### src/rtl/score_text_pkg.sv
// Shared constants for the score text overlay: character codes, banner strings,
// display modes, 8x8 glyph bitmaps and small helper functions.
package score_text_pkg;

    localparam int unsigned NUM_COLS  = 14;
    localparam int unsigned SCALE     = 5;
    localparam int unsigned CHAR_W    = 8 * SCALE;
    // BCD saturation value (decimal 9999)
    localparam logic [15:0] SCORE_MAX = 16'h9999;

    typedef enum logic [1:0] {
        ModeNormal   = 2'd0,
        ModeGameOver = 2'd1,
        ModeVictory  = 2'd2
    } mode_e;

    typedef logic [4:0] char_code_t;

    localparam char_code_t CH_BLANK = 5'd0;
    localparam char_code_t CH_D0    = 5'd1;  // digits occupy CH_D0 .. CH_D0+9
    localparam char_code_t CH_A     = 5'd11;
    localparam char_code_t CH_C     = 5'd12;
    localparam char_code_t CH_E     = 5'd13;
    localparam char_code_t CH_G     = 5'd14;
    localparam char_code_t CH_I     = 5'd15;
    localparam char_code_t CH_M     = 5'd16;
    localparam char_code_t CH_N     = 5'd17;
    localparam char_code_t CH_O     = 5'd18;
    localparam char_code_t CH_R     = 5'd19;
    localparam char_code_t CH_S     = 5'd20;
    localparam char_code_t CH_U     = 5'd21;
    localparam char_code_t CH_V     = 5'd22;
    localparam char_code_t CH_W     = 5'd23;
    localparam char_code_t CH_Y     = 5'd24;
    localparam char_code_t CH_BANG  = 5'd25;

    // Columns 10..13 are overwritten by the score digits.
    localparam char_code_t TXT_NORMAL [NUM_COLS] = '{
        CH_S, CH_C, CH_O, CH_R, CH_E, CH_BLANK, CH_BLANK,
        CH_BLANK, CH_BLANK, CH_BLANK, CH_BLANK, CH_BLANK, CH_BLANK, CH_BLANK
    };
    localparam char_code_t TXT_GAME_OVER [NUM_COLS] = '{
        CH_G, CH_A, CH_M, CH_E, CH_BLANK, CH_O, CH_V,
        CH_E, CH_R, CH_BLANK, CH_BLANK, CH_BLANK, CH_BLANK, CH_BLANK
    };
    localparam char_code_t TXT_VICTORY [NUM_COLS] = '{
        CH_Y, CH_O, CH_U, CH_BLANK, CH_W, CH_I, CH_N,
        CH_BANG, CH_BLANK, CH_BLANK, CH_BLANK, CH_BLANK, CH_BLANK, CH_BLANK
    };

    // Glyph bitmaps, row 0 in the top byte, bit 7 = leftmost pixel.
    localparam logic [63:0] GLYPH_D0   = 64'h3C66_6E76_6666_3C00;
    localparam logic [63:0] GLYPH_D1   = 64'h1838_1818_1818_7E00;
    localparam logic [63:0] GLYPH_D2   = 64'h3C66_060C_3060_7E00;
    localparam logic [63:0] GLYPH_D3   = 64'h3C66_061C_0666_3C00;
    localparam logic [63:0] GLYPH_D4   = 64'h0C1C_3C6C_7E0C_0C00;
    localparam logic [63:0] GLYPH_D5   = 64'h7E60_7C06_0666_3C00;
    localparam logic [63:0] GLYPH_D6   = 64'h3C60_7C66_6666_3C00;
    localparam logic [63:0] GLYPH_D7   = 64'h7E06_0C18_3030_3000;
    localparam logic [63:0] GLYPH_D8   = 64'h3C66_663C_6666_3C00;
    localparam logic [63:0] GLYPH_D9   = 64'h3C66_663E_060C_3800;
    localparam logic [63:0] GLYPH_A    = 64'h183C_6666_7E66_6600;
    localparam logic [63:0] GLYPH_C    = 64'h3C66_6060_6066_3C00;
    localparam logic [63:0] GLYPH_E    = 64'h7E60_6078_6060_7E00;
    localparam logic [63:0] GLYPH_G    = 64'h3C66_606E_6666_3C00;
    localparam logic [63:0] GLYPH_I    = 64'h3C18_1818_1818_3C00;
    localparam logic [63:0] GLYPH_M    = 64'h6377_7F6B_6363_6300;
    localparam logic [63:0] GLYPH_N    = 64'h6676_7E7E_6E66_6600;
    localparam logic [63:0] GLYPH_O    = 64'h3C66_6666_6666_3C00;
    localparam logic [63:0] GLYPH_R    = 64'h7C66_667C_786C_6600;
    localparam logic [63:0] GLYPH_S    = 64'h3C66_603C_0666_3C00;
    localparam logic [63:0] GLYPH_U    = 64'h6666_6666_6666_3C00;
    localparam logic [63:0] GLYPH_V    = 64'h6666_6666_663C_1800;
    localparam logic [63:0] GLYPH_W    = 64'h6363_636B_7F77_6300;
    localparam logic [63:0] GLYPH_Y    = 64'h6666_663C_1818_1800;
    localparam logic [63:0] GLYPH_BANG = 64'h1818_1818_0000_1800;

    // Four-digit BCD increment with decimal carry; caller handles saturation.
    function automatic logic [15:0] bcd_inc(input logic [15:0] v);
        logic [15:0] r;
        logic        carry;
        r     = v;
        carry = 1'b1;
        for (int i = 0; i < 4; i++) begin
            if (carry) begin
                if (r[4*i +: 4] == 4'd9) begin
                    r[4*i +: 4] = 4'd0;
                end else begin
                    r[4*i +: 4] = r[4*i +: 4] + 4'd1;
                    carry       = 1'b0;
                end
            end
        end
        return r;
    endfunction

    // Replicate each glyph bit SCALE times horizontally.
    function automatic logic [CHAR_W-1:0] expand_row(input logic [7:0] b);
        logic [CHAR_W-1:0] r;
        r = '0;
        for (int k = 0; k < 8; k++) begin
            r[CHAR_W - 1 - SCALE * k -: SCALE] = {SCALE{b[7-k]}};
        end
        return r;
    endfunction

endpackage

### src/rtl/score_char_gen_if.sv
// Font request/response bus between the overlay drawer and the score text generator.
interface score_char_gen_if;
    import score_text_pkg::*;

    logic [7:0]        char_yx_score;
    logic [7:0]        char_line_score;
    logic [CHAR_W-1:0] char_pixels_score;

    modport master (
        output char_yx_score,
        output char_line_score,
        input  char_pixels_score
    );

    modport slave (
        input  char_yx_score,
        input  char_line_score,
        output char_pixels_score
    );

endinterface

### src/rtl/score_char_gen_font_rom.sv
// Combinational 8x8 font ROM: (character code, glyph row) -> 8 pixel bits.
module score_font_rom
    import score_text_pkg::*;
(
    input  char_code_t code_i,
    input  logic [2:0] row_i,
    output logic [7:0] bits_o
);

    logic [63:0] glyph;
    logic [63:0] glyph_sh;

    // Pick the glyph bitmap, then shift the requested row into the top byte.
    always_comb begin
        glyph = '0;
        case (code_i)
            CH_D0:          glyph = GLYPH_D0;
            CH_D0 + 5'd1:   glyph = GLYPH_D1;
            CH_D0 + 5'd2:   glyph = GLYPH_D2;
            CH_D0 + 5'd3:   glyph = GLYPH_D3;
            CH_D0 + 5'd4:   glyph = GLYPH_D4;
            CH_D0 + 5'd5:   glyph = GLYPH_D5;
            CH_D0 + 5'd6:   glyph = GLYPH_D6;
            CH_D0 + 5'd7:   glyph = GLYPH_D7;
            CH_D0 + 5'd8:   glyph = GLYPH_D8;
            CH_D0 + 5'd9:   glyph = GLYPH_D9;
            CH_A:           glyph = GLYPH_A;
            CH_C:           glyph = GLYPH_C;
            CH_E:           glyph = GLYPH_E;
            CH_G:           glyph = GLYPH_G;
            CH_I:           glyph = GLYPH_I;
            CH_M:           glyph = GLYPH_M;
            CH_N:           glyph = GLYPH_N;
            CH_O:           glyph = GLYPH_O;
            CH_R:           glyph = GLYPH_R;
            CH_S:           glyph = GLYPH_S;
            CH_U:           glyph = GLYPH_U;
            CH_V:           glyph = GLYPH_V;
            CH_W:           glyph = GLYPH_W;
            CH_Y:           glyph = GLYPH_Y;
            CH_BANG:        glyph = GLYPH_BANG;
            default:        glyph = '0;
        endcase
        glyph_sh = glyph << {row_i, 3'b000};
        bits_o   = glyph_sh[63:56];
    end

endmodule

### src/rtl/score_char_gen.sv
// Score text character generator: BCD score counter, per-frame banner/score latch
// and a two-stage pipeline from cell address to 40-pixel row.
module score_char_gen
    import score_text_pkg::*;
(
    input  logic              pclk,
    input  logic              rst,
    score_char_gen_if.slave   font,
    input  logic              score_inc,
    input  logic              score_clr,
    input  logic              vsync_in,
    input  logic              game_over_in,
    input  logic              victory_in,
    output logic [15:0]       score_bcd
);

    logic [15:0]       score_q, score_d;
    logic [15:0]       disp_q, disp_d;
    mode_e             mode_q, mode_d;
    logic              vsync_q;
    logic              vsync_rise;

    char_code_t        code_q, code_d;
    logic [2:0]        grow_q, grow_d;
    logic [7:0]        glyph_bits;
    logic [CHAR_W-1:0] pix_q, pix_d;

    logic [3:0]        cell_row;
    logic [3:0]        cell_col;
    logic [3:0]        nib;

    assign cell_row   = font.char_yx_score[7:4];
    assign cell_col   = font.char_yx_score[3:0];
    assign vsync_rise = vsync_in & ~vsync_q;

    // Score counter: clear wins, increment saturates at 9999.
    always_comb begin
        score_d = score_q;
        if (score_clr) begin
            score_d = '0;
        end else if (score_inc && (score_q != SCORE_MAX)) begin
            score_d = bcd_inc(score_q);
        end
    end

    // Frame latch: display copy and banner mode only move on a vsync rising edge.
    always_comb begin
        disp_d = disp_q;
        mode_d = mode_q;
        if (vsync_rise) begin
            disp_d = score_q;
            if (game_over_in) begin
                mode_d = ModeGameOver;
            end else if (victory_in) begin
                mode_d = ModeVictory;
            end else begin
                mode_d = ModeNormal;
            end
        end
    end

    // Stage 1 next-state: character code and glyph row for the requested cell.
    always_comb begin
        code_d = CH_BLANK;
        grow_d = '0;
        nib    = '0;
        if ((cell_row == 4'd0) && (cell_col < 4'(NUM_COLS)) &&
            (font.char_line_score < 8'(CHAR_W))) begin
            grow_d = 3'(font.char_line_score / 8'(SCALE));
            case (cell_col)
                4'd10:   nib = disp_q[15:12];
                4'd11:   nib = disp_q[11:8];
                4'd12:   nib = disp_q[7:4];
                4'd13:   nib = disp_q[3:0];
                default: nib = '0;
            endcase
            if (cell_col >= 4'd10) begin
                code_d = CH_D0 + 5'(nib);
            end else begin
                case (mode_q)
                    ModeGameOver: code_d = TXT_GAME_OVER[cell_col];
                    ModeVictory:  code_d = TXT_VICTORY[cell_col];
                    default:      code_d = TXT_NORMAL[cell_col];
                endcase
            end
        end
    end

    score_font_rom u_font_rom (
        .code_i (code_q),
        .row_i  (grow_q),
        .bits_o (glyph_bits)
    );

    // Stage 2 next-state: horizontal pixel replication of the glyph row.
    always_comb begin
        pix_d = expand_row(glyph_bits);
    end

    // Score, frame-latch and vsync edge-detector registers.
    always_ff @(posedge pclk) begin
        if (rst) begin
            score_q <= '0;
            disp_q  <= '0;
            mode_q  <= ModeNormal;
            vsync_q <= 1'b0;
        end else begin
            score_q <= score_d;
            disp_q  <= disp_d;
            mode_q  <= mode_d;
            vsync_q <= vsync_in;
        end
    end

    // Pixel pipeline registers (stage 1 code/row, stage 2 output row).
    always_ff @(posedge pclk) begin
        if (rst) begin
            code_q <= CH_BLANK;
            grow_q <= '0;
            pix_q  <= '0;
        end else begin
            code_q <= code_d;
            grow_q <= grow_d;
            pix_q  <= pix_d;
        end
    end

    assign font.char_pixels_score = pix_q;
    assign score_bcd              = score_q;

endmodule

### src/flat_wrapper.sv
// flat-port wrapper written by rule: the top's interface ports become plain ports
module score_char_gen_flat import score_text_pkg::*;
  (pclk, rst, score_inc, score_clr, vsync_in, game_over_in, victory_in, score_bcd, font_char_yx_score, font_char_line_score, font_char_pixels_score);
  score_char_gen_if font_i ();
  input  logic pclk;
  input  logic rst;
  input  logic score_inc;
  input  logic score_clr;
  input  logic vsync_in;
  input  logic game_over_in;
  input  logic victory_in;
  output logic [15:0] score_bcd;
  input wire logic [$bits(font_i.char_yx_score)-1:0] font_char_yx_score;
  input wire logic [$bits(font_i.char_line_score)-1:0] font_char_line_score;
  output wire logic [$bits(font_i.char_pixels_score)-1:0] font_char_pixels_score;
  assign font_i.char_yx_score = font_char_yx_score;
  assign font_i.char_line_score = font_char_line_score;
  assign font_char_pixels_score = font_i.char_pixels_score;
  score_char_gen u_core (.pclk(pclk), .rst(rst), .font(font_i), .score_inc(score_inc), .score_clr(score_clr), .vsync_in(vsync_in), .game_over_in(game_over_in), .victory_in(victory_in), .score_bcd(score_bcd));
endmodule
### config.mk
export PLATFORM = ihp-sg13g2
export DESIGN_NAME = score_char_gen_flat
export DESIGN_NICKNAME = d
export VERILOG_FILES = /design/src/rtl/score_text_pkg.sv /design/src/rtl/score_char_gen_if.sv /design/src/rtl/score_char_gen_font_rom.sv /design/src/rtl/score_char_gen.sv /design/src/flat_wrapper.sv
export SDC_FILE = /design/constraint.sdc
export NUM_CORES = 1
export LEC_CHECK = 0
export BUFFER_PORTS_ARGS = -buffer_cell sg13g2_buf_2
export CAP_MARGIN = 10
export CORE_ASPECT_RATIO = 1.4
export CORE_MARGIN = 20
export CORE_UTILIZATION = 52
export CTS_BUF_LIST = sg13g2_buf_8 sg13g2_buf_16
export DETAILED_ROUTE_END_ITERATION = 16
export PLACE_DENSITY = 0.75
export SLEW_MARGIN = 20
export SYNTH_ARGS = -nofsm -noshare
export SYNTH_HDL_FRONTEND = slang
export SYNTH_HIERARCHICAL = 1
export SYNTH_SLANG_ARGS = --single-unit
### constraint.sdc
create_clock -name pclk -period 1.4 [get_ports pclk]
set_clock_uncertainty 0.1 [all_clocks]
set_input_delay 0.21 -clock pclk [delete_from_list [all_inputs] [get_ports pclk]]
set_output_delay 0.21 -clock pclk [all_outputs]
set_load 0.01 [all_outputs]
==> impl_metrics.csv, run 1 <==
group,metric,value,unit
status,status,"finished, violations left",
status,violations,"negative setup slack",
synthesis,ys.flop_type,"dfrbpq_1",
timing,setup_viol,4,
drt,metal3_length,8216,µm
timing,fin_setup_tns,-0.1406,ns
die,placement_rows,40,
cts,hold_buffers,0,
place,dp_cells,937,
drt,vias_per_cell,6.392,
cells_and_area,layout.cells.non_filler,959,
place,port_buffers,78,
timing,hold_slack,0.1194,ns
place,place_ws,-0.08344,ns
synthesis,ys_warn_count,5,
drt,dr.pass1.iters,5,
flow_run,cap_violations,0,
critical_path,reg2reg_depth,8,
pwr,vdd_drop_max,0.003596,V
pwr,power_density,281.2,nW/µm²
critical_path,critPathMaxStageDelay,0.23,ns
synthesis,synthCells,724,
global_routing,globalRouteTotalUtil,0.1049,
global_routing,grt_pass1_vias,5670,
drt,via_count,6130,
critical_path,reg2reg_from,"u_core/code_q[1]$_SDFF_PP0_",
cts,cts_inserted_buffers,9,
global_routing,antenna_found_initial,0,
cells_and_area,syn_to_final_growth,21.40,%
cells_and_area,fillers,909,
timing,finalHoldViolCount,0,
timing,relSlewSlack,0.9108,
synthesis,ys_seq_area_frac,0.2722,
timing,rsz0062_at_grt,"yes",
critical_path,rr_endpoint,"u_core/font.char_pixels_score[34]$_SDFF_PP0_",
critical_path,r2r_slack,-0.07,ns
critical_path,critPathCapture,"u_core/font.char_pixels_score[34]$_SDFF_PP0_",
critical_path,cp_cell_sequence,"buf_8 > and2_1 > buf_1 > o21ai_1 > nand3_1 > a221oi_1 > a221oi_1 > nor2b_1",
die,floorplan.initialDensity,0.5429,
timing,drv_fanout,0,
place,gp_congestion,0.7086,
cells_and_area,design.final.nets,979,
critical_path,cp-start-kind,"register",
die,die-area,30040,µm²
timing,fin_ws,-0.06835,ns
critical_path,worstPathMaxFanout,7,
cells_and_area,insertedDiodeCount,0,
cts,clock-sinks,51,
drt,drtAntennaViolNets,0,
drt,drtIter0Drc,614,
timing,finalCriticalPeriod,1.468,ns
cells_and_area,layout_common_cells,"133 x buf_1, 106 x buf_2, 76 x nand2_1",
die,fp.dieH,197.2,µm
die,core,16910,µm²
drt,wl_per_cell,24.58,µm
drt,drc,0,
cts,tritoncts,"built",
cts,cts.path.max_buffers,2,
die,taps,0,
critical_path,critPathRequiredTime,1.35,ns
timing,max_freq,681.0,MHz
critical_path,cpMostUsedCell,"a221oi_1",
cts,root_buffer,"buf_8",
cts,clk_pin_slew,0.03,ns
drt,wirelength,23570,µm
place,dp_hpwl,19350,µm
die,fp.dieW,152.3,µm
pwr,p_leak,0.4187,µW
die,ios,79,
global_routing,grt_pass1_wl,36940,µm
critical_path,crit_path_start,"u_core/code_q[1]$_SDFF_PP0_",
worst_hold_path,hp-class,"in -> reg",
synthesis,ys_types,41,
critical_path,endpoint_kind,"register",
cells_and_area,final_common_cell,"buf_1",
critical_path,cp.arrival,1.42,ns
global_routing,grt-ovfl-total,0,
timing,period_share,1.049,
drt,drt-metal2-wl,12230,µm
cells_and_area,drive_gt1_frac,0.1887,
synthesis,synth_area,9181,µm²
global_routing,grt_max_degree,9,
cts,h-tree-depth,3,
critical_path,crit_slowest_cell,"dfrbpq_2",
synthesis,synth_area_per_cell,12.68,µm²
drt,wl_metal4,3108,µm
critical_path,criticalPathCategory,"reg -> reg",
timing,worst_slew_pin_slew,0.2237,ns
timing,slew_viol_final,0,
synthesis,synth-seq-cells,51,
cts,clock_latency,0.17,ns
==> metal layers <==
metal | share of wire | global-route usage | up-vias
Metal5 | 0.00085 | 0 | -
Metal4 | 0.13 | 0.01803 | 7
Metal3 | 0.35 | 0.1255 | 448
Metal2 | 0.52 | 0.3006 | 2724
Metal1 | - | - | 2951
==> worst min-delay path by stage <==
stage | startpoint | end | slack [ns] | depth (start not counted)
after global placement | u_core/disp_q[8]$_SDFFE_PP0P_ | u_core/disp_q[8]$_SDFFE_PP0P_ | 0.19 | 2
after detailed placement | u_core/disp_q[7]$_SDFFE_PP0P_ | u_core/disp_q[7]$_SDFFE_PP0P_ | 0.19 | 2
after CTS | vsync_in | u_core/vsync_q$_SDFF_PP0_ | 0.11 | 2
final | vsync_in | u_core/vsync_q$_SDFF_PP0_ | 0.12 | 2
after floorplan | u_core/disp_q[12]$_SDFFE_PP0P_ | u_core/disp_q[12]$_SDFFE_PP0P_ | 0.18 | 2
after global routing | vsync_in | u_core/vsync_q$_SDFF_PP0_ | 0.11 | 2
==> cell usage after synthesis, drive strengths merged, types with 12 or more instances <==
library cell	count	area, µm²
buf	91	1074
nand2	80	595.1
a21oi	70	651.4
o21ai	67	607.8
nor2	61	457.2
dfrbpq	51	2498
nor2b	43	419.1
a221oi	28	406.4
a22oi	28	303.8
and2	25	228.6
inv	24	134.3
nor3	24	239.5
nand3	23	208.7
nand2b	22	205.0
a21o	12	152.4
mux2	12	217.7
or2	12	110.7
==> area by class of cell <==
cell class | count | area [µm²] | area share
Clock inverter | 5 | 27.22 | 0.002442
Multi-Input combinational cell | 556 | 5489 | 0.4924
Tie cell | 52 | 377.4 | 0.03386
Timing Repair Buffer | 262 | 2397 | 0.2150
Inverter | 24 | 136.1 | 0.01221
Sequential cell | 51 | 2508 | 0.2250
Clock buffer | 9 | 212.3 | 0.01905
==> metrics by stage <==
stage	utilization	instance area [µm²]	total power [µW]
4_1_cts	0.6525	11030	3146
6_report	0.6591	11150	3134
5_1_grt	0.6591	11150	3229
2_1_floorplan	-	9544	2213
3_5_place_dp	0.6325	10700	2295
3_3_place_gp	0.6325	10700	2285
==> flip-flops by register name, indices dropped and copies added, names as in the netlist <==
| name | cells |
|---|---|
| u_core/vsync_q | 1 |
| u_core/code_q | 5 |
| u_core/mode_q | 2 |
| u_core/font.char_pixels_score | 8 |
| u_core/score_bcd | 16 |
| u_core/disp_q | 16 |
| u_core/grow_q | 3 |
==> power breakdown <==
group	total, µW	internal (µW)	switching (µW)
logic	295	121	174
registers	1990	1980	5.72
clock network	851	484	366
==> logic make-up (layout without fill, tap and decap cells) <==
family          count (synthesis)  count (layout)  share of synthesized area
xor+xnor                       15              15                    0.02372
flops                          51              51                     0.2722
compound gates                205             205                     0.2311
buf+inv                       115             300                     0.1316
mux                            12              12                    0.02372
other cells                     2              52                   0.001581
simple gates                  324             324                     0.3160
==> repair_timing <==
item,4_1_cts,5_1_grt
gates resized for setup,18,14
setup buffers,3,6
endpoints found under the setup margin,6,8
pin swaps,8,11
==> worst max-delay path: cells and delay by family (launching register included) <==
family	cells	cell delay (ns)
compound gates	3	0.47
simple gates	3	0.37
flops	1	0.23
buf+inv	2	0.19
(Power assumes the default switching activity.)
==> run 2: changes to the inputs <==
CORE_UTILIZATION = 54   (was 52)
MAX_ROUTING_LAYER = Metal4   (was not set)
PLACE_DENSITY = 0.76   (was 0.75)
SYNTH_HIERARCHICAL = not set   (was 1)
==> impl_metrics.csv, run 2 <==
group,metric,value,unit
status,status,"finished, violations left",
status,violations,"max-fanout violations, negative setup slack",
global_routing,antenna_found_initial,0,
global_routing,globalRouteTotalUtil,0.1568,
timing,hold_slack,0.08631,ns
die,fp.dieW,160.9,µm
cells_and_area,largest_reg_flops,42,
cells_and_area,design.final.nets,1238,
synthesis,ys_warn_count,1,
worst_hold_path,hold_path_end,"u_core.grow_q[0]$_SDFF_PP0_",
worst_hold_path,hold_depth,4,
place,port_buffers,73,
pwr,vdd_drop_max,0.01178,V
timing,max_freq,526.7,MHz
global_routing,busiest_layer,"Metal2",
drt,dr.pass1.iters,5,
global_routing,grt_pass1_vias,6817,
critical_path,critPathTopFamily,"buffers and inverters",
flow_run,cap_violations,0,
place,place_ws,-0.6459,ns
critical_path,r2r_slack,-0.50,ns
synthesis,ys_seq_area_frac,0.3859,
drt,drtIter0Drc,753,
place,gp_congestion,0.7451,
worst_hold_path,worstHoldStart,"font_char_line_score[1]",
drt,vias_per_cell,6.311,
cts,root_buffer,"buf_8",
pwr,power_density,442.0,nW/µm²
drt,via_count,7750,
critical_path,endpoint_kind,"register",
synthesis,synthCells,785,
global_routing,grt_pass1_wl,44260,µm
timing,finalHoldViolCount,0,
cells_and_area,insertedDiodeCount,0,
synthesis,synth_area_leaders,"dfrbpq_1 39%, o21ai_1 6.8%, nand2_1 6.6%",
cts,h-tree-depth,4,
cells_and_area,layout_common_cells,"242 x buf_1, 141 x buf_2, 87 x tiehi",
timing,fin_ws,-0.4986,ns
pwr,p_leak,0.4007,µW
critical_path,cpMostUsedCell,"buf_1",
die,placement_rows,44,
global_routing,grt_max_degree,17,
place,dp_hpwl,21750,µm
die,ios,79,
critical_path,crit_slowest_cell,"dfrbpq_1",
cts,cts_inserted_buffers,17,
critical_path,reg2reg_depth,21,
worst_hold_path,hp-class,"in -> reg",
die,core,20040,µm²
critical_path,cp.arrival,1.97,ns
critical_path,critPathMaxStageDelay,0.18,ns
cells_and_area,drive_gt1_frac,0.2345,
global_routing,metal4_usage,0.02992,
timing,slew_viol_final,0,
die,fp.dieH,209.2,µm
timing,period_share,1.356,
critical_path,cp-start-kind,"register",
cts,cts.path.max_buffers,2,
synthesis,synth_area_per_cell,14.07,µm²
critical_path,criticalPathCategory,"reg -> reg",
synthesis,synth_top_area_cell,"dfrbpq_1",
global_routing,metal3_usage,0.1323,
timing,drv_fanout,1,
synthesis,ys_top_cells_by_count,"101 x nand2_1, 87 x dfrbpq_1, 83 x o21ai_1, 69 x buf_1, 67 x a21oi_1",
cells_and_area,final_common_cell,"buf_1",
global_routing,grt_util_metal2,0.3152,
synthesis,ys_types,39,
cts,clk_pin_slew,0.03,ns
critical_path,crit_buf_inv,19,
cts,clock-sinks,87,
synthesis,synth_most_common_cell,"nand2_1",
drt,drtAntennaViolNets,0,
critical_path,critPathRequiredTime,1.47,ns
synthesis,synth-seq-cells,87,
timing,fin_setup_tns,-18.62,ns
synthesis,synth_top_area_frac,0.3859,
timing,worst_slew_pin_slew,0.3353,ns
drt,drc,0,
critical_path,reg2reg_from,"u_core.disp_q[12]$_SDFFE_PP0P_",
die,die-area,33660,µm²
drt,wirelength,32240,µm
timing,setup_viol,51,
drt,wl_per_cell,26.25,µm
critical_path,rr_endpoint,"u_core.disp_q[12]$_SDFFE_PP0P_",
timing,finalCriticalPeriod,1.899,ns
critical_path,cp_cell_sequence,"buf_1 > buf_1 > buf_1 > buf_1 > buf_1 > buf_1 > buf_1 > buf_1 > buf_1 > buf_1 > buf_1 > buf_1 > buf_1 > buf_1 > buf_1 > buf_1 > buf_1 > buf_1 > buf_1 > nand2_1 > a21oi_1",
global_routing,grt-ovfl-total,0,
timing,relSlewSlack,0.8663,
cells_and_area,syn_to_final_growth,43.76,%
cts,tritoncts,"built",
cts,clock_latency,0.30,ns
synthesis,ys.flop_type,"dfrbpq_1",
synthesis,synth_area,11050,µm²
timing,rsz0062_at_grt,"yes",
die,taps,0,
die,floorplan.initialDensity,0.5512,
critical_path,worstPathMaxFanout,2,
[run 2: layer usage]
metal / wire length, µm / up-vias
Metal2: 16240 / 3459
Metal5: 0 / -
Metal1: - / 3556
Metal3: 10680 / 735
Metal4: 5311 / 0
[run 2: through the flow]
| step | power [µW] | util | area [µm²] | instances |
|---|---|---|---|---|
| global route | 7208 | 0.7925 | 15880 | 1228 |
| finish | 7019 | 0.7925 | 15880 | 1228 |
| global placement | 4135 | 0.6717 | 13460 | 1094 |
| detailed placement | 4155 | 0.6717 | 13460 | 1094 |
| CTS | 6859 | 0.7549 | 15130 | 1175 |
| floorplan | 3945 | - | 12000 | 875 |
[run 2: worst max-delay path by stage]
| stage | start | end | slack [ns] | depth (start not counted) |
|---|---|---|---|---|
| 3_5_place_dp | font_char_yx_score[1] | u_core.u_font_rom.glyph[19]$_DFF_P_ | -0.65 | 12 |
| 3_3_place_gp | font_char_yx_score[0] | u_core.u_font_rom.glyph[36]$_DFF_P_ | -0.63 | 13 |
| 4_1_cts | u_core.disp_q[12]$_SDFFE_PP0P_ | u_core.u_font_rom.glyph[19]$_DFF_P_ | -0.37 | 12 |
| 5_1_grt | u_core.disp_q[12]$_SDFFE_PP0P_ | u_core.disp_q[12]$_SDFFE_PP0P_ | -0.58 | 21 |
| 6_report | u_core.disp_q[12]$_SDFFE_PP0P_ | u_core.disp_q[12]$_SDFFE_PP0P_ | -0.50 | 21 |
| 2_1_floorplan | font_char_yx_score[0] | u_core.u_font_rom.glyph[41]$_DFF_P_ | -0.31 | 13 |
[run 2: power by group]
group | internal (µW) | switching (µW) | total [µW]
registers | 3380 | 5.46 | 3390
logic | 474 | 584 | 1060
clock network | 1740 | 832 | 2570
[run 2: area by class of cell]
type | count | area [µm²]
Clock inverter | 15 | 81.65
Tie cell | 92 | 667.7
Clock buffer | 17 | 749.3
Sequential cell | 87 | 4271
Timing Repair Buffer | 427 | 4015
Inverter | 15 | 83.46
Fill cell | 761 | 4159
Multi-Input combinational cell | 575 | 6011
[run 2: cells by family after synthesis]
family	synth area share
AOI/OAI and AO/OA	0.1905
xor gates and xnor gates	0.01708
buffers and inverters	0.09725
DFF	0.3859
muxes	0.04041
other	0.001314
and+or+nand+nor	0.2676
[run 2: tightest hold or removal path, cell delays in order]
cell and delay (ns):
buf_2 0.06, nor2b_1 0.04, a21oi_1 0.08, a21oi_1 0.05
[run 2: timing repair]
action	CTS	global route
pin swaps	68	67
resized for setup	80	70
endpoints found under the hold margin	4	0
setup buffers	48	59
setup endpoints to repair	49	55
hold buffers	4	0
==> run 3: changes to the inputs <==
CELL_PAD_IN_SITES_DETAIL_PLACEMENT = 0   (was not set)
CELL_PAD_IN_SITES_GLOBAL_PLACEMENT = 2   (was not set)
CORE_UTILIZATION = 34   (was 54)
PLACE_DENSITY = 0.75   (was 0.76)
REMOVE_ABC_BUFFERS = 1   (was not set)
==> impl_metrics.csv, run 3 (same netlist as run 2, synthesis figures left out) <==
group,metric,value,unit
status,status,"finished, violations left",
status,violations,"max-fanout violations, negative setup slack",
cells_and_area,design.final.nets,1226,
cts,h-tree-depth,4,
critical_path,worstPathMaxFanout,7,
critical_path,endpoint_kind,"register",
global_routing,metal3_usage,0.1020,
drt,wl_per_cell,24.69,µm
drt,vias_per_cell,5.851,
timing,max_freq,528.4,MHz
die,core,31630,µm²
drt,drtAntennaViolNets,0,
cells_and_area,fin_area,16060,µm²
pwr,vdd_drop_max,0.007167,V
timing,fin_setup_tns,-17.95,ns
die,placement_rows,55,
timing,relSlewSlack,0.8634,
critical_path,crit_buf_inv,3,
die,fp.dieH,253.3,µm
timing,drv_fanout,1,
drt,via_count,7080,
global_routing,grt_max_degree,17,
timing,finalHoldViolCount,0,
cells_and_area,final_common_cell,"buf_1",
place,dp_cells,1105,
global_routing,grt-ovfl-total,0,
cells_and_area,drive_gt1_frac,0.2529,
critical_path,cp.arrival,1.96,ns
critical_path,cp-start-kind,"register",
timing,slew_viol_final,0,
cts,cts.path.max_buffers,2,
critical_path,critPathRequiredTime,1.47,ns
cts,root_buffer,"buf_8",
critical_path,crit_slowest_cell,"dfrbpq_2",
cts,clock_latency,0.30,ns
die,taps,0,
cts,cts_inserted_buffers,17,
cells_and_area,syn_to_final_growth,45.40,%
critical_path,critPathMaxStageDelay,0.20,ns
cts,clock-sinks,87,
pwr,p_leak,1.074,µW
timing,finalCriticalPeriod,1.892,ns
global_routing,grt_pass1_wl,44490,µm
cells_and_area,fillers,1885,
global_routing,antenna_found_initial,0,
global_routing,busiest_layer,"Metal2",
global_routing,grt_pass1_vias,6641,
place,gp_congestion,0.6880,
worst_hold_path,hp-class,"in -> reg",
cells_and_area,layout.cells.non_filler,1210,
global_routing,globalRouteTotalUtil,0.1095,
flow_run,cap_violations,0,
cells_and_area,largest_reg_flops,42,
die,die-area,48710,µm²
timing,worst_slew_pin_slew,0.3424,ns
timing,rsz0062_at_grt,"yes",
critical_path,cp_cell_sequence,"mux2_1 > nand3_1 > a22oi_1 > buf_2 > o21ai_1 > nor2_2 > buf_8 > nand3_1 > buf_2 > and2_2 > o21ai_1 > a221oi_1",
die,fp.dieW,192.3,µm
cells_and_area,multi_input_comb_area,6006,µm²
cts,tritoncts,"built",
global_routing,metal4_usage,0.01086,
cts,clk_pin_slew,0.03,ns
place,placed_cell_area,13560,µm²
critical_path,critPathTopFamily,"simple AND/OR/NAND/NOR gates",
timing,period_share,1.352,
drt,drc,0,
drt,dr.pass1.iters,5,
timing,hold_slack,0.08185,ns
die,floorplan.initialDensity,0.3492,
timing,setup_viol,46,
pwr,power_density,435.0,nW/µm²
place,place_ws,-0.8805,ns
cells_and_area,ff_latch_area,4273,µm²
die,ios,79,
cells_and_area,layout_common_cells,"215 x buf_1, 141 x buf_2, 87 x tiehi",
place,port_buffers,73,
cells_and_area,insertedDiodeCount,0,
global_routing,grt_util_metal2,0.2176,
drt,drtIter0Drc,618,
timing,fin_ws,-0.4924,ns
critical_path,criticalPathCategory,"reg -> reg",
place,dp_hpwl,23040,µm
drt,wirelength,29880,µm
==> run 3: changes by cell type in the layout (fill, tap and decap cells not counted), moves of 3 or more <==
cell    before  now
inv_1       29   23
nor3_1       9   12
nor2_2      15   18
buf_1      242  215
buf_4        8   11
nor2_1      48   45
nor3_2       8    5
buf_16      18   22
buf_8       31   39
==> run 3: path summary, 6_finish.rpt <==
kind         slack (ns)                              startpoint                                           to  cells after the start
max               -0.49           u_core.disp_q[8]$_SDFFE_PP0P_          u_core.u_font_rom.glyph[54]$_DFF_P_                     12
min                0.08                 font_char_line_score[1]                  u_core.grow_q[0]$_SDFF_PP0_                      4
max reg2reg       -0.49           u_core.disp_q[8]$_SDFFE_PP0P_          u_core.u_font_rom.glyph[54]$_DFF_P_                     12
min reg2reg        0.22  u_core.u_font_rom.glyph[56]$_SDFF_PP0_  u_core.font.char_pixels_score[4]$_SDFF_PP0_                      2
==> run 3: per-layer routing <==
metal	wire length (µm)	up-vias
Metal1	-	3527
Metal2	16070	3164
Metal3	10940	389
Metal4	2870	0
Metal5	0	-
==> run 3: area by class of cell <==
| class | count | area share |
|---|---|---|
| multi-input combinational | 575 | 0.3739 |
| sequential | 87 | 0.2660 |
| timing repair buffer | 415 | 0.2636 |
| clock buffer | 17 | 0.04666 |
| tie | 92 | 0.04157 |
| inverter | 15 | 0.005197 |
| clock inverter | 9 | 0.003050 |
==> run 3: tightest hold or removal path, stage by stage <==
cell	delay (ns)
buf_2	0.06
nor2b_1	0.04
a21oi_1	0.08
a21oi_1	0.06
==> run 3: power by group <==
group | switching (µW) | internal (µW) | total (µW)
combinational | 548 | 513 | 1060
sequential | 5.94 | 3380 | 3390
clock | 808 | 1730 | 2540
==> run 3: per-stage QoR <==
stage                     total power (µW)    util
after floorplan                       3788       -
after global placement                4182  0.4283
after detailed placement              4191  0.4288
after CTS                             6917  0.4884
after global routing                  7214  0.5077
final                                 6987  0.5077
==> run 3: timing repair <==
item / CTS / global route
setup buffers: 57 / 28
setup endpoints to repair: 55 / 56
endpoints found under the hold margin: 4 / 0
hold buffers: 4 / 0
pin swaps: 71 / 71
gates resized for setup: 108 / 69
gates cloned: 0 / 0
